`src/rtl/reg_wr_arb_pkg.sv`:
```
// Shared widths, slot record and helpers for the register-file write arbiter.
package reg_wr_arb_pkg;

    localparam int unsigned REG_ADDR_W = 5;
    localparam int unsigned REG_DATA_W = 32;
    localparam int unsigned NUM_WR_REQ = 2;
    localparam int unsigned NUM_REGS   = 1 << REG_ADDR_W;

    typedef struct packed {
        logic                  valid;
        logic [REG_ADDR_W-1:0] addr;
        logic [REG_DATA_W-1:0] data;
    } wr_slot_t;

    function automatic logic [NUM_REGS-1:0] addr_onehot(input logic [REG_ADDR_W-1:0] addr);
        logic [NUM_REGS-1:0] mask;
        mask       = '0;
        mask[addr] = 1'b1;
        return mask;
    endfunction

endpackage

```
`src/rtl/reg_wr_slot.sv`:
```
// One-entry write buffer for a single requester; writes to r0 are accepted but discarded.
module reg_wr_slot
    import reg_wr_arb_pkg::*;
(
    input  logic                  clk,
    input  logic                  rst_n,
    input  logic                  in_valid,
    input  logic [REG_ADDR_W-1:0] in_addr,
    input  logic [REG_DATA_W-1:0] in_data,
    input  logic                  grant,
    output logic                  ready,
    output logic                  load,
    output wr_slot_t              slot
);

    wr_slot_t slot_q, slot_d;

    always_comb begin
        ready  = !slot_q.valid || grant;
        load   = in_valid && ready && (in_addr != '0);
        slot_d = slot_q;
        if (load) begin
            slot_d.valid = 1'b1;
            slot_d.addr  = in_addr;
            slot_d.data  = in_data;
        end else if (grant) begin
            slot_d.valid = 1'b0;
        end
    end

    always_ff @(posedge clk) begin
        if (!rst_n) begin
            slot_q <= '0;
        end else begin
            slot_q <= slot_d;
        end
    end

    assign slot = slot_q;

endmodule

```
`src/rtl/reg_wr_arb.sv`:
```
// Two-requester register-file write arbiter. Define RR_ARB_EN for round-robin between
// different-address contenders; otherwise slot 0 has fixed priority.
module reg_wr_arb
    import reg_wr_arb_pkg::*;
(
    input  logic                  clk,
    input  logic                  rst_n,
    input  logic                  s0_valid,
    output logic                  s0_ready,
    input  logic [REG_ADDR_W-1:0] s0_addr,
    input  logic [REG_DATA_W-1:0] s0_data,
    input  logic                  s1_valid,
    output logic                  s1_ready,
    input  logic [REG_ADDR_W-1:0] s1_addr,
    input  logic [REG_DATA_W-1:0] s1_data,
    output logic                  r3_wr,
    output logic [REG_ADDR_W-1:0] r3_addr,
    output logic [REG_DATA_W-1:0] r3_din,
    output logic [NUM_REGS-1:0]   pend_mask
);

    wr_slot_t                slot0, slot1;
    logic [NUM_WR_REQ-1:0]   grant;
    logic [NUM_WR_REQ-1:0]   load;
    logic                    both_valid;
    logic                    any_valid;
    logic                    gnt_sel;
    logic                    pref;
    logic                    older_q, older_d;  // 1: slot 1 holds the older entry

    reg_wr_slot u_slot0 (
        .clk      (clk),
        .rst_n    (rst_n),
        .in_valid (s0_valid),
        .in_addr  (s0_addr),
        .in_data  (s0_data),
        .grant    (grant[0]),
        .ready    (s0_ready),
        .load     (load[0]),
        .slot     (slot0)
    );

    reg_wr_slot u_slot1 (
        .clk      (clk),
        .rst_n    (rst_n),
        .in_valid (s1_valid),
        .in_addr  (s1_addr),
        .in_data  (s1_data),
        .grant    (grant[1]),
        .ready    (s1_ready),
        .load     (load[1]),
        .slot     (slot1)
    );

    assign both_valid = slot0.valid && slot1.valid;
    assign any_valid  = slot0.valid || slot1.valid;

`ifdef RR_ARB_EN
    logic rr_q;

    assign pref = rr_q;

    always_ff @(posedge clk) begin
        if (!rst_n) begin
            rr_q <= 1'b0;
        end else if (both_valid) begin
            rr_q <= ~gnt_sel;
        end
    end
`else
    assign pref = 1'b0;
`endif

    always_comb begin
        gnt_sel = 1'b0;
        if (both_valid) begin
            // Same destination must retire in arrival order, whatever the policy says.
            gnt_sel = (slot0.addr == slot1.addr) ? older_q : pref;
        end else if (slot1.valid) begin
            gnt_sel = 1'b1;
        end
        grant = '0;
        if (any_valid) begin
            grant[gnt_sel] = 1'b1;
        end
    end

    always_comb begin
        r3_wr   = 1'b0;
        r3_addr = '0;
        r3_din  = '0;
        if (any_valid) begin
            r3_wr   = 1'b1;
            r3_addr = gnt_sel ? slot1.addr : slot0.addr;
            r3_din  = gnt_sel ? slot1.data : slot0.data;
        end
    end

    // A lone load makes the other slot older; a simultaneous load ranks slot 0 older.
    always_comb begin
        older_d = older_q;
        unique case (load)
            2'b01:   older_d = 1'b1;
            2'b10:   older_d = 1'b0;
            2'b11:   older_d = 1'b0;
            default: older_d = older_q;
        endcase
    end

    always_ff @(posedge clk) begin
        if (!rst_n) begin
            older_q <= 1'b0;
        end else begin
            older_q <= older_d;
        end
    end

    always_comb begin
        pend_mask = '0;
        if (slot0.valid) pend_mask = pend_mask | addr_onehot(slot0.addr);
        if (slot1.valid) pend_mask = pend_mask | addr_onehot(slot1.addr);
    end

endmodule

```
`config.mk`:
```
export PLATFORM = ihp-sg13g2
export DESIGN_NAME = reg_wr_arb
export DESIGN_NICKNAME = d
export VERILOG_FILES = /design/src/rtl/reg_wr_arb_pkg.sv /design/src/rtl/reg_wr_slot.sv /design/src/rtl/reg_wr_arb.sv
export SDC_FILE = /design/constraint.sdc
export NUM_CORES = 1
export LEC_CHECK = 0
export BUFFER_PORTS_ARGS = -buffer_cell sg13g2_buf_2
export CAP_MARGIN = 20
export CORE_AREA = 18 18 190 193
export CTS_CLUSTER_SIZE = 5
export DETAILED_ROUTE_END_ITERATION = 6
export DIE_AREA = 0 0 208 211
export PLACE_DENSITY = 0.51
export SYNTH_ARGS = -nofsm -noshare
export SYNTH_HDL_FRONTEND = slang
export SYNTH_SLANG_ARGS = --single-unit
```
`constraint.sdc`:
```
create_clock -name clk -period 2.69 [get_ports clk]
set_input_delay 0.538 -clock clk [delete_from_list [all_inputs] [get_ports clk]]
set_output_delay 0.538 -clock clk [all_outputs]
set_load 0.03 [all_outputs]
```
Yosys cells after proc, flatten, opt, wreduce, memory -nomap -nowiden
Cells that the tools add are included.
Storage, ports and cells
  bits in registers: 77
  output and inout bits: 72
  word-level logic and storage cells: 59
Cells by class
  magnitude comparators: 6
  equality and inequality tests: 4
  multiplexer cells: 22
  bitwise operators: 1
  reduce and logical (&&, ||, !) cells: 19
Operator list (count)
  two-way mux 32 bit: 4
  OR 32 bit: 1
  < comparator 5 x 6 -> 1 bit (second input constant): 2
  two-way mux 1 bit: 11
  demux 1 bit (select 5 bit): 2
  greater-or-equal comparator 5 x 1 -> 1 bit (second input constant): 2
  two-way mux 5 bit: 2
  nonzero test 5 bit: 2
  logical AND 1 bit: 8
  nonzero test 2 bit: 3
  equality test 5 bit: 1
  equality test 2 bit (second input constant): 2
  logical OR 1 bit: 3
  equality test 2 x 1 -> 1 bit (second input constant): 1
  logical NOT 1 bit: 2
  < comparator 1 x 2 -> 1 bit (second input constant): 1
  two-way mux 2 bit: 1
  one-hot mux 1 bit (2 select lines): 1
  OR reduction 2 bit: 1
  demux 1 bit (select 1 bit): 1
  greater-or-equal comparator 1 bit (second input constant): 1

Logic depth before layout (Yosys ltp)
Gate-level depths: netlist (run 1).
  word-level depth: 14
  mapped depth: 8
  depth with buffers taken out: 5

Hierarchy
Synthesis (run 1) repeated with hierarchy kept, for this count alone.
Second synthesis, totals
  cell total of the unflattened synthesis: 681
  area total of the unflattened synthesis: 10116.5 um2
Modules (own cells, without submodules)
  reg_wr_slot: times used 2, cells an instance 171, area an instance 3402.0 um2
  reg_wr_arb: times used 1, cells an instance 339, area an instance 3312.5 um2

Worst setup path after synthesis (run 1)
Ideal clock, no wire load.
  path kind: register to output
  start: register u_slot0.slot_q (netlist bit u_slot0.slot[33])
  end: output port r3_addr[1]
  arrival: 1213 ps
  path slack: 939 ps
  stages on the path, launching flop included: 9
  buffers on the path: 3
  cells stage by stage: dfrbpq_1 -> buf_8 -> xnor2_1 -> nand4_1 -> o21ai_1 -> and2_1 -> buf_1 -> buf_1 -> a21o_1
On the way
  cells in the longest elaborated chain, start to end: 5
Ends and longest elaborated chain
  start, declared: RTL line reg_wr_slot.sv:16  | wr_slot_t slot_q, slot_d;
  start signal, assigned: RTL line reg_wr_slot.sv:35  | slot_q <= slot_d;
  equality test 5 bit: RTL line reg_wr_arb.sv:78  | gnt_sel = (slot0.addr == slot1.addr) ? older_q : pref;
  two-way mux 1 bit: RTL line reg_wr_arb.sv:78
  two-way mux 1 bit: RTL line reg_wr_arb.sv:76  | if (both_valid) begin
  two-way mux 5 bit *: RTL line reg_wr_arb.sv:94  | r3_addr = gnt_sel ? slot1.addr : slot0.addr;
  two-way mux 5 bit *: RTL line reg_wr_arb.sv:92  | if (any_valid) begin
  end, declared: RTL line reg_wr_arb.sv:17  | output logic [REG_ADDR_W-1:0] r3_addr,
Every way passes the cells marked *; elsewhere a longest branch is shown, timed or not.

Final worst setup path (run 1)
  start: register u_slot1.slot_q (netlist bit u_slot1.slot[36])
  end: output port r3_din[13]
On the way
  cells in the longest elaborated chain, start to end: 5
Ends and longest elaborated chain
  start, declared: RTL line reg_wr_slot.sv:16
  start signal, assigned: RTL line reg_wr_slot.sv:35
  equality test 5 bit: RTL line reg_wr_arb.sv:78
  two-way mux 1 bit: RTL line reg_wr_arb.sv:78
  two-way mux 1 bit: RTL line reg_wr_arb.sv:76
  two-way mux 32 bit: RTL line reg_wr_arb.sv:95  | r3_din = gnt_sel ? slot1.data : slot0.data;
  two-way mux 32 bit: RTL line reg_wr_arb.sv:92
  end, declared: RTL line reg_wr_arb.sv:18  | output logic [REG_DATA_W-1:0] r3_din,
Every way passes these cells.

==> metrics.md, run 1 <==
| Metric | Value |
|---|---|
| Slew @ Worst Pin | `0.3721 ns` |
| Sequential element share of the synthesized area | `0.4317` |
| Critical Path AT | `1.85 ns` |
| Outcome | `complete, but fails checks` |
| Drt wl/cell | `25.18 um` |
| Cts hold-fix bufs | `0` |
| Global routing Metal4 resource utilization | `0` |
| Overflow after GRT | `0` |
| Hold Crit Start | `u_slot0.slot[6]$_SDFFE_PN0P_` |
| Clock Latency Late Sink | `0.29 ns` |
| CP cell instances | `xnor2_1 -> nand4_1 -> o21ai_1 -> and2_1 -> buf_1 -> buf_1 -> a21o_1 -> buf_2` |
| Vias in the first global route | `4599` |
| Drt pass-1 iters | `4` |
| Setup TNS | `0 ns` |
| R2R cell count | `7` |
| #FFs+latches synth | `77` |
| CTS sink cnt | `77` |
| Peak VDD IR | `4.741 mV` |
| First-pass GRT wire length | `31.33 mm` |
| Max Cap Viol | `0` |
| Proportion of layout cells with a drive suffix above 1 | `0.2040` |
| I/O pin total | `150` |
| Worst Skew | `0.002245 ns` |
| Slowest stage cell, crit path | `dfrbpq_1` |
| Reg2Reg Capture Point | `u_slot1.slot[4]$_SDFFE_PN0P_` |
| Clock share of power | `0.390` |
| CP Launch Point | `u_slot1.slot[36]$_SDFFE_PN0P_` |
| PD cells | `286.3 mW/mm^2` |
| Largest net degree at the start of global routing | `17` |
| CP Capture Type | `output pin` |
| Logic pwr share | `0.098` |
| FMAX | `419.2 MHz` |
| Initial Utilization | `0.2933` |
| Global Route Metal2 Usage | `0.1524` |
| Row Count | `46` |
| DR iter-0 viols | `152` |
| Vias | `4382` |
| Max Transition Viols Final | `0` |
| HP Class | `flip-flop to flip-flop` |
| Die Footprint | `0.04389 sq mm` |
| Leak pwr | `1203 nW` |
| Most frequent cells in the layout | `buf_2 (150), nand2_1 (100), and2_1 (77), dfrbpq_1 (77), tiehi (77)` |
| Netlist cell types | `29` |
| Cell count after synthesis | `589` |
| Antenna cells | `0` |
| Global routing's busiest layer | `Metal2` |
| WL final | `21.23 mm` |
| Sw Pwr | `0.5749 mW` |
| Worst EP required | `2.15 ns` |
| Hold Fails Final Rpt | `0` |
| Core footprint | `0.02980 sq mm` |
| Htree depth | `4` |
| Layout overhead on the synthesized area | `29.76%` |
| Port Buffers | `149` |
| Crit start category | `flip-flop` |
| Worst r2r src | `u_slot1.slot[36]$_SDFFE_PN0P_` |
| Post-layout minimum cycle time | `2.386 ns` |
| CP max FO | `8` |
| Flop pwr share | `0.512` |
| Antenna violations before repair | `0` |
| Post-route ant nets | `0` |
| Failing checks | `max-fanout violations` |
| Die Wd | `208 um` |
| Syn_area_per_cell | `14.84 sq um` |
| R2R Setup Slk | `0.79 ns` |
| # fillers | `1974` |
| Setup crit end | `r3_din[13]` |
| Place WS | `0.5679 ns` |
| GPL Wtd Cong | `0.5321` |
| # Taps | `0` |
| Total Nets Final | `920` |
| Max-fanout violation count | `1` |
| CTS resizes | `0` |
| Overall Power | `3.246 mW` |
| Drc violations | `0` |
| Sw Ratio | `0.1771` |
| Setup CP Type | `flip-flop to output pin` |
| DP Wirelength | `17.58 mm` |
| Most common cell after layout, fill and taps aside | `buf_2` |
| Final period utilization | `0.8869` |
| TritonCTS clock tree | `done` |
| Max Root-Sink Buffers | `2` |
| Syn. warnings | `1` |
| Synthesized area | `0.008738 sq mm` |
| GRT Resource Usage Total | `0.06393` |
| Total CTS buffers | `17` |
| CP max stage delay | `0.26 ns` |
| P_int | `2.670 mW` |
| Die outline height | `211 um` |
| Rel. slew slack | `0.8516` |
| Clk slew on worst S/H paths | `0.03 ns` |
| Root Buffer | `buf_8` |
| Fin worst setup slack | `0.3042 ns` |
| Routed vias/inst | `5.198` |
| # setup viols final | `0` |
| RSZ-0062 raised after global routing | `no` |
| Most common cell on crit path | `buf_1` |
| Post-CTS Setup Bufs | `0` |
| Metal3 usage | `0.1072` |
[per-layer routing]
metal	routed length, um	up-vias
Metal4	103	0
Metal5	0	-
Metal1	-	2411
Metal3	9882	26
Metal2	11240	1945
[worst min path at each step]
stage | end | slack [ns] | cells past startpoint
final | u_slot0.slot[6]$_SDFFE_PN0P_ | 0.30 | 2
after global routing | u_slot0.slot[26]$_SDFFE_PN0P_ | 0.32 | 2
after CTS | u_slot0.slot[6]$_SDFFE_PN0P_ | 0.31 | 2
after detailed placement | u_slot0.slot[20]$_SDFFE_PN0P_ | 0.30 | 2
after global placement | u_slot0.slot[6]$_SDFFE_PN0P_ | 0.29 | 2
after floorplan | u_slot0.slot[0]$_SDFFE_PN0P_ | 0.28 | 2
[area by class of cell]
cell class	count	area (sq um)	share of cell area
multi-input combinational	452	4376	0.3860
sequential	77	3772	0.3327
timing repair buffer	210	1827	0.1611
clock buffer	17	749.3	0.06609
tie	77	558.8	0.04929
inverter	7	38.10	0.003361
clock inverter	3	16.33	0.001440
[power groups by stage]
stage          logic [mW]  clock network [mW]  registers (mW)
5_1_grt             0.352                1.34            1.67
4_1_cts             0.323                1.30            1.66
3_5_place_dp        0.321                   0            1.68
3_3_place_gp        0.322                   0            1.68
6_report            0.320                1.27            1.66
2_1_floorplan       0.231                   0            1.66
[cell families (layout without fill, tap and decap cells)]
kind of cell / count (synthesis) / in the layout / synth area share
simple gates: 297 / 297 / 0.2853
compound gates: 114 / 114 / 0.1325
flops: 77 / 77 / 0.4317
buf+inv: 59 / 237 / 0.06665
mux: 36 / 36 / 0.07475
xor+xnor: 5 / 5 / 0.008306
other cells: 1 / 77 / 0.0008306
[worst max-delay path: cells and delay by family, from the launching register on]
family | cells | cell delay, ns
AO/OA/AOI/OAI | 2 | 0.27
XOR/XNOR | 1 | 0.14
buffers and inverters | 3 | 0.53
flip-flops | 1 | 0.26
AND/OR/NAND/NOR | 2 | 0.35
[cells in the mapped netlist (all sizes together)]
library cell / number / area, sq um
mux2: 36 / 653.2
and3: 2 / 25.40
and4: 1 / 14.52
inv: 7 / 38.10
buf: 52 / 544.3
a22oi: 2 / 21.70
nor3: 6 / 61.69
a21o: 33 / 419.1
dfrbpq: 77 / 3772
nand2: 100 / 725.8
nor2b: 6 / 58.06
a21oi: 40 / 362.9
and2: 77 / 698.5
tiehi: 1 / 7.258
xnor2: 5 / 72.58
or4: 2 / 29.03
nor2: 38 / 275.8
nand3b: 1 / 12.70
or2: 6 / 54.43
o21ai: 39 / 353.8
nand4: 6 / 65.32
nand2b: 45 / 408.2
nand3: 7 / 63.50
[flip-flops by register name, summed over array words and instances, names as in the netlist]
register      flops
u_slot0.slot     38
older_q           1
u_slot1.slot     38
[metrics by stage]
step / hold WS, ns / util / instances / area, sq um
after floorplan: 0.2833 / - / 665 / 9290
after global placement: 0.2939 / 0.3548 / 823 / 10570
after detailed placement: 0.2976 / 0.3548 / 823 / 10570
after CTS: 0.3061 / 0.3805 / 843 / 11340
after global routing: 0.3211 / 0.3805 / 843 / 11340
final: 0.3032 / 0.3805 / 843 / 11340
No activity file was read; power rests on OpenSTA's default activity.
==> run 2, diff against run 1 <==
Settings changed: CTS_BUF_LIST set to sg13g2_buf_2 sg13g2_buf_4 sg13g2_buf_8.
==> run 2 against run 1 <==
Against the previous run: cell area decreased by 3.1%; maximum frequency increased by 3.2%; sequential share of layout area increased by 1.1 points; non-clock buffer count unchanged; via count increased by 0.73%; worst setup slack improved by 0.074 ns; utilization decreased by 1.2 points; the flow still finishes with violations (max-fanout violations); flip-flop and latch count unchanged; register-to-register slack about the same; highest routed layer is now Metal5; critical path depth unchanged.
==> metrics.md, run 2 (synthesized netlist as in run 1, its figures left out) <==
| Metric | Value |
|---|---|
| Worst r2r src | `u_slot1.slot[36]$_SDFFE_PN0P_ (unchanged)` |
| CP Launch Point | `u_slot1.slot[36]$_SDFFE_PN0P_ (unchanged)` |
| HP Class | `flip-flop to flip-flop (unchanged)` |
| Die outline height | `211 um (unchanged)` |
| # setup viols final | `0 (unchanged)` |
| Clk slew on worst S/H paths | `0.03 ns (about the same)` |
| Setup TNS | `0 ns (unchanged)` |
| Most common cell after layout, fill and taps aside | `buf_2 (unchanged)` |
| Max-fanout violation count | `1 (unchanged)` |
| Row Count | `46 (unchanged)` |
| Crit start category | `flip-flop (unchanged)` |
| Overall Power | `2.747 mW (was 3.246 mW)` |
| Hold Crit Start | `u_slot0.slot[12]$_SDFFE_PN0P_ (was u_slot0.slot[6]$_SDFFE_PN0P_)` |
| Largest net degree at the start of global routing | `17 (unchanged)` |
| Outcome | `complete, but fails checks (unchanged)` |
| WHS | `0.3050 ns (was 0.3032 ns)` |
| Failing checks | `max-fanout violations (unchanged)` |
| Core footprint | `0.02980 sq mm (unchanged)` |
| Drt pass-1 iters | `4 (unchanged)` |
| RSZ-0062 raised after global routing | `no (unchanged)` |
| Die Footprint | `0.04389 sq mm (unchanged)` |
| Max Root-Sink Buffers | `2 (unchanged)` |
| I/O pin total | `150 (unchanged)` |
| Antenna violations before repair | `0 (unchanged)` |
| # Taps | `0 (unchanged)` |
| WL final | `21.35 mm (was 21.23 mm)` |
| Non-Filler Instances | `843 (unchanged)` |
| DR iter-0 viols | `162 (was 152)` |
| Post-route ant nets | `0 (unchanged)` |
| Hold Path Cell Cnt | `2 (unchanged)` |
| GPL Wtd Cong | `0.5321 (unchanged)` |
| Worst EP required | `2.15 ns (about the same)` |
| Drc violations | `0 (unchanged)` |
| Overflow after GRT | `0 (unchanged)` |
| Leak pwr | `1213 nW (was 1203 nW)` |
| R2R cell count | `7 (unchanged)` |
| CP Capture Type | `output pin (unchanged)` |
| Clock Latency Late Sink | `0.23 ns (was 0.29 ns)` |
| Layout overhead on the synthesized area | `25.77% (was 29.76%)` |
| Worst Skew | `0.003073 ns (was 0.002245 ns)` |
| Reg2Reg Capture Point | `u_slot1.slot[4]$_SDFFE_PN0P_ (unchanged)` |
| Vias | `4414 (was 4382)` |
| Max Cap Viol | `0 (unchanged)` |
| Post-layout minimum cycle time | `2.312 ns (was 2.386 ns)` |
| Post-CTS Setup Bufs | `0 (unchanged)` |
| First-pass GRT wire length | `31.39 mm (was 31.33 mm)` |
| Hold Path Sink | `u_slot0.slot[12]$_SDFFE_PN0P_ (was u_slot0.slot[6]$_SDFFE_PN0P_)` |
| Drt wl/cell | `25.32 um (was 25.18 um)` |
| Total Nets Final | `920 (unchanged)` |
| Placed Instances | `823 (unchanged)` |
| Most frequent cells in the layout | `buf_2 (150), nand2_1 (100), and2_1 (77), dfrbpq_1 (77), tiehi (77) (unchanged)` |
| Max Transition Viols Final | `0 (unchanged)` |
| CP max FO | `8 (unchanged)` |
| Initial Utilization | `0.2933 (unchanged)` |
| PD cells | `249.9 mW/mm^2 (was 286.3 mW/mm^2)` |
| FMAX | `432.5 MHz (was 419.2 MHz)` |
| Die Wd | `208 um (unchanged)` |
| Critical Path AT | `1.77 ns (was 1.85 ns)` |
| Port Buffers | `149 (unchanged)` |
| Total CTS buffers | `17 (unchanged)` |
| Peak VDD IR | `4.355 mV (was 4.741 mV)` |
| Antenna cells | `0 (unchanged)` |
| Root Buffer | `buf_8 (unchanged)` |
| GRT Resource Usage Total | `0.06402 (was 0.06393)` |
| Routed vias/inst | `5.236 (was 5.198)` |
| Hold Fails Final Rpt | `0 (unchanged)` |
| Cts hold-fix bufs | `0 (unchanged)` |
| DP Wirelength | `17.58 mm (unchanged)` |
| TritonCTS clock tree | `done (unchanged)` |
| Rel. slew slack | `0.8518 (was 0.8516)` |
| Setup CP Type | `flip-flop to output pin (unchanged)` |
| R2R Setup Slk | `0.80 ns (was 0.79 ns)` |
| Final period utilization | `0.8595 (was 0.8869)` |
| CTS sink cnt | `77 (unchanged)` |
| Proportion of layout cells with a drive suffix above 1 | `0.2040 (unchanged)` |
| Vias in the first global route | `4597 (was 4599)` |
| Htree depth | `4 (unchanged)` |
| CTS resizes | `0 (unchanged)` |
| Slew @ Worst Pin | `0.3717 ns (was 0.3721 ns)` |
## run 2: through the flow
step,setup slack (ns),utilization,instance area (sq um)
after floorplan,0.9387,-,9290
after global placement,0.5861,0.3548,10570
after detailed placement,0.5679,0.3548,10570
after CTS,0.3043,0.3688,10990
after global routing,0.1556,0.3688,10990
final,0.3779,0.3688,10990
## run 2: worst max path at each step
| stage | end | slack [ns] | cells past startpoint |
|---|---|---|---|
| 4_1_cts | r3_din[19] | 0.30 | 8 |
| 2_1_floorplan | r3_addr[1] | 0.94 | 8 |
| 3_5_place_dp | r3_din[19] | 0.57 | 8 |
| 6_report | r3_din[13] | 0.38 | 8 |
| 5_1_grt | r3_din[20] | 0.16 | 8 |
| 3_3_place_gp | r3_din[5] | 0.59 | 8 |
## run 2: metal layers
metal | wire length, um | track usage | up-vias
Metal3 | 9883 | 0.1080 | 40
Metal1 | - | - | 2411
Metal5 | 15 | 0 | -
Metal2 | 11170 | 0.1518 | 1961
Metal4 | 272 | 0 | 2
## run 2: area by class of cell
type / instances / area (sq um)
timing repair buffer: 210 / 1827
tie: 77 / 558.8
inverter: 7 / 38.10
fill: 1998 / 18810
clock buffer: 17 / 401.0
multi-input combinational: 452 / 4376
clock inverter: 3 / 16.33
sequential: 77 / 3772
## run 2: worst max-delay path, stage by stage, from the launching register on
cell and delay, ns:
dfrbpq_1 0.26, xnor2_1 0.14, nand4_1 0.22, o21ai_1 0.13, and2_1 0.13, buf_1 0.20, buf_1 0.21, a21o_1 0.14
buf_2 0.11
## run 2: where the power goes
part / internal (mW) / total, mW / switching (mW)
registers: 1.63 / 1.66 / 0.0297
clock network: 0.463 / 0.768 / 0.304
logic: 0.147 / 0.319 / 0.172
total: 2.24 / 2.75 / 0.506
==> run 3, diff against run 2 <==
Settings changed: CELL_PAD_IN_SITES_DETAIL_PLACEMENT set to 1, CELL_PAD_IN_SITES_GLOBAL_PLACEMENT set to 1, PLACE_DENSITY 0.51 to 0.63.
==> run 3 against run 2 <==
Against the previous run: the run still ends with max-fanout violations unresolved; worst hold slack improved by 0.0016 ns; non-clock buffer count increased by 2; wire length increased by 7.2%; largest power group unchanged; highest routed layer is now Metal4.
==> metrics.md, run 3 (synthesized netlist as in run 1, its figures left out) <==
| Metric | Value |
|---|---|
| Die Wd | `208 um (unchanged)` |
| Antenna violations before repair | `0 (unchanged)` |
| Rel. slew slack | `0.8511 (was 0.8518)` |
| Leak pwr | `1142 nW (was 1213 nW)` |
| Row Count | `46 (unchanged)` |
| Clock Latency Late Sink | `0.22 ns (was 0.23 ns)` |
| Metal4 wire length | `142 um (was 272 um)` |
| Worst EP required | `2.15 ns (about the same)` |
| Total CTS buffers | `17 (unchanged)` |
| HP Class | `flip-flop to flip-flop (unchanged)` |
| Global Route Metal2 Usage | `0.1697 (was 0.1518)` |
| Root Buffer | `buf_8 (unchanged)` |
| Most common cell after layout, fill and taps aside | `buf_2 (unchanged)` |
| Final period utilization | `0.8847 (was 0.8595)` |
| CTS sink cnt | `77 (unchanged)` |
| I/O pin total | `150 (unchanged)` |
| Total Nets Final | `922 (was 920)` |
| Post-layout minimum cycle time | `2.380 ns (was 2.312 ns)` |
| Largest net degree at the start of global routing | `17 (unchanged)` |
| Placed Instances | `825 (was 823)` |
| Crit start category | `flip-flop (unchanged)` |
| Slew @ Worst Pin | `0.3735 ns (was 0.3717 ns)` |
| DR iter-0 viols | `165 (was 162)` |
| Critical Path AT | `1.84 ns (was 1.77 ns)` |
| Layout overhead on the synthesized area | `25.60% (was 25.77%)` |
| Most common cell on crit path | `buf_1 (unchanged)` |
| CTS resizes | `0 (unchanged)` |
| Max Root-Sink Buffers | `2 (unchanged)` |
| RSZ-0062 raised after global routing | `no (unchanged)` |
| Slowest stage cell, crit path | `dfrbpq_1 (unchanged)` |
| # fillers | `2250 (was 1998)` |
| PD cells | `250.4 mW/mm^2 (was 249.9 mW/mm^2)` |
| Final core utilization | `0.3683 (was 0.3688)` |
| Initial Utilization | `0.2933 (unchanged)` |
| CP max stage delay | `0.26 ns (about the same)` |
| Core footprint | `0.02980 sq mm (unchanged)` |
| Global routing's busiest layer | `Metal2 (unchanged)` |
| Max-fanout violation count | `1 (unchanged)` |
| Proportion of layout cells with a drive suffix above 1 | `0.2012 (was 0.2040)` |
| Hold Fails Final Rpt | `0 (unchanged)` |
| Cts hold-fix bufs | `0 (unchanged)` |
| Port Buffers | `149 (unchanged)` |
| Global routing Metal4 resource utilization | `0 (unchanged)` |
| CP cell instances | `xnor2_1 -> nand4_1 -> o21ai_1 -> and2_1 -> buf_1 -> buf_1 -> a21o_1 -> buf_2 (unchanged)` |
| Wl on Metal2 | `12.37 mm (was 11.17 mm)` |
| Overall Power | `2.748 mW (was 2.747 mW)` |
| DP Wirelength | `19.13 mm (was 17.58 mm)` |
| WL final | `22.89 mm (was 21.35 mm)` |
| Antenna cells | `0 (unchanged)` |
| CP max FO | `8 (unchanged)` |
| Die outline height | `211 um (unchanged)` |
| Non-Filler Instances | `845 (was 843)` |
| Outcome | `complete, but fails checks (unchanged)` |
| Worst Skew | `0.003244 ns (was 0.003073 ns)` |
| Vias in the first global route | `4977 (was 4597)` |
| Largest delay share family, worst path | `buffers and inverters (unchanged)` |
| Most frequent cells in the layout | `buf_2 (151), nand2_1 (100), and2_1 (77), dfrbpq_1 (77), tiehi (77) (was buf_2 (150), nand2_1 (100), and2_1 (77), dfrbpq_1 (77), tiehi (77))` |
| Drt wl/cell | `27.09 um (was 25.32 um)` |
| Post-route ant nets | `0 (unchanged)` |
| Max Transition Viols Final | `0 (unchanged)` |
| Metal3 usage | `0.1138 (was 0.1080)` |
| GRT Resource Usage Total | `0.06966 (was 0.06402)` |
| Setup TNS | `0 ns (unchanged)` |
| Die Footprint | `0.04389 sq mm (unchanged)` |
| GPL Wtd Cong | `0.5408 (was 0.5321)` |
| Peak VDD IR | `1.914 mV (was 4.355 mV)` |
| Max Cap Viol | `0 (unchanged)` |
| CP Capture Type | `output pin (unchanged)` |
| FMAX | `420.2 MHz (was 432.5 MHz)` |
| TritonCTS clock tree | `done (unchanged)` |
| Vias | `4490 (was 4414)` |
| Setup CP Type | `flip-flop to output pin (unchanged)` |
| Post-CTS Setup Bufs | `0 (unchanged)` |
| # setup viols final | `0 (unchanged)` |
| # Taps | `0 (unchanged)` |
| Htree depth | `4 (unchanged)` |
| Clk slew on worst S/H paths | `0.03 ns (about the same)` |
| Drt pass-1 iters | `4 (unchanged)` |
| Drc violations | `0 (unchanged)` |
| First-pass GRT wire length | `34.48 mm (was 31.39 mm)` |
| Routed Metal3 length | `10.37 mm (was 9.883 mm)` |
| Overflow after GRT | `0 (unchanged)` |
| Routed vias/inst | `5.314 (was 5.236)` |
| Failing checks | `max-fanout violations (unchanged)` |
| Worst Path Buf+Inv | `3 (unchanged)` |
## run 3: through the flow
stage               setup slack, ns  cell area [sq um]  hold WS (ns)
floorplan                    0.9387               9290        0.2833
global placement             0.6021              10560        0.2936
detailed placement           0.5338              10560        0.2983
CTS                          0.2728              10980        0.3083
global route                 0.1161              10980        0.3205
finish                       0.3102              10980        0.3067
## run 3: worst paths after layout
path | cells after the start | endpoint | startpoint | slack (ns)
max | 8 | r3_din[13] | u_slot1.slot[36]$_SDFFE_PN0P_ | 0.31
min | 2 | u_slot0.slot[22]$_SDFFE_PN0P_ | u_slot0.slot[22]$_SDFFE_PN0P_ | 0.31
max reg2reg | 7 | u_slot1.slot[27]$_SDFFE_PN0P_ | u_slot1.slot[36]$_SDFFE_PN0P_ | 0.66
min reg2reg | 2 | u_slot0.slot[22]$_SDFFE_PN0P_ | u_slot0.slot[22]$_SDFFE_PN0P_ | 0.31
## run 3: report_power, final
| part | switching (mW) | internal, mW |
|---|---|---|
| clock | 0.302 | 0.462 |
| combinational | 0.178 | 0.145 |
| sequential | 0.0296 | 1.63 |
## run 3: area by class of cell
cell class	instances	area [sq um]	share of cell area
repair buffers	212	1813	0.1652
inverters	7	38.10	0.003472
clock buffers	17	401.0	0.03653
flip-flops and latches	77	3772	0.3437
multi-input cells	452	4376	0.3987
tie cells	77	558.8	0.05092
clock inverters	3	16.33	0.001488
## run 3: worst reg2reg max path: cells and delay by family (launching register included)
family / cells / stage delay [ns]
AND/OR/NAND/NOR: 2 / 0.57
buffers and inverters: 2 / 0.44
AO/OA/AOI/OAI: 1 / 0.29
flip-flops: 1 / 0.26
multiplexers: 1 / 0.21
XOR/XNOR: 1 / 0.14
## run 3: routing by layer
layer / share of wire / vias to the layer above
Metal3: 0.45 / 21
Metal1: - / 2417
Metal2: 0.54 / 2052
Metal4: 0.0062 / 0
Metal5: 0 / -
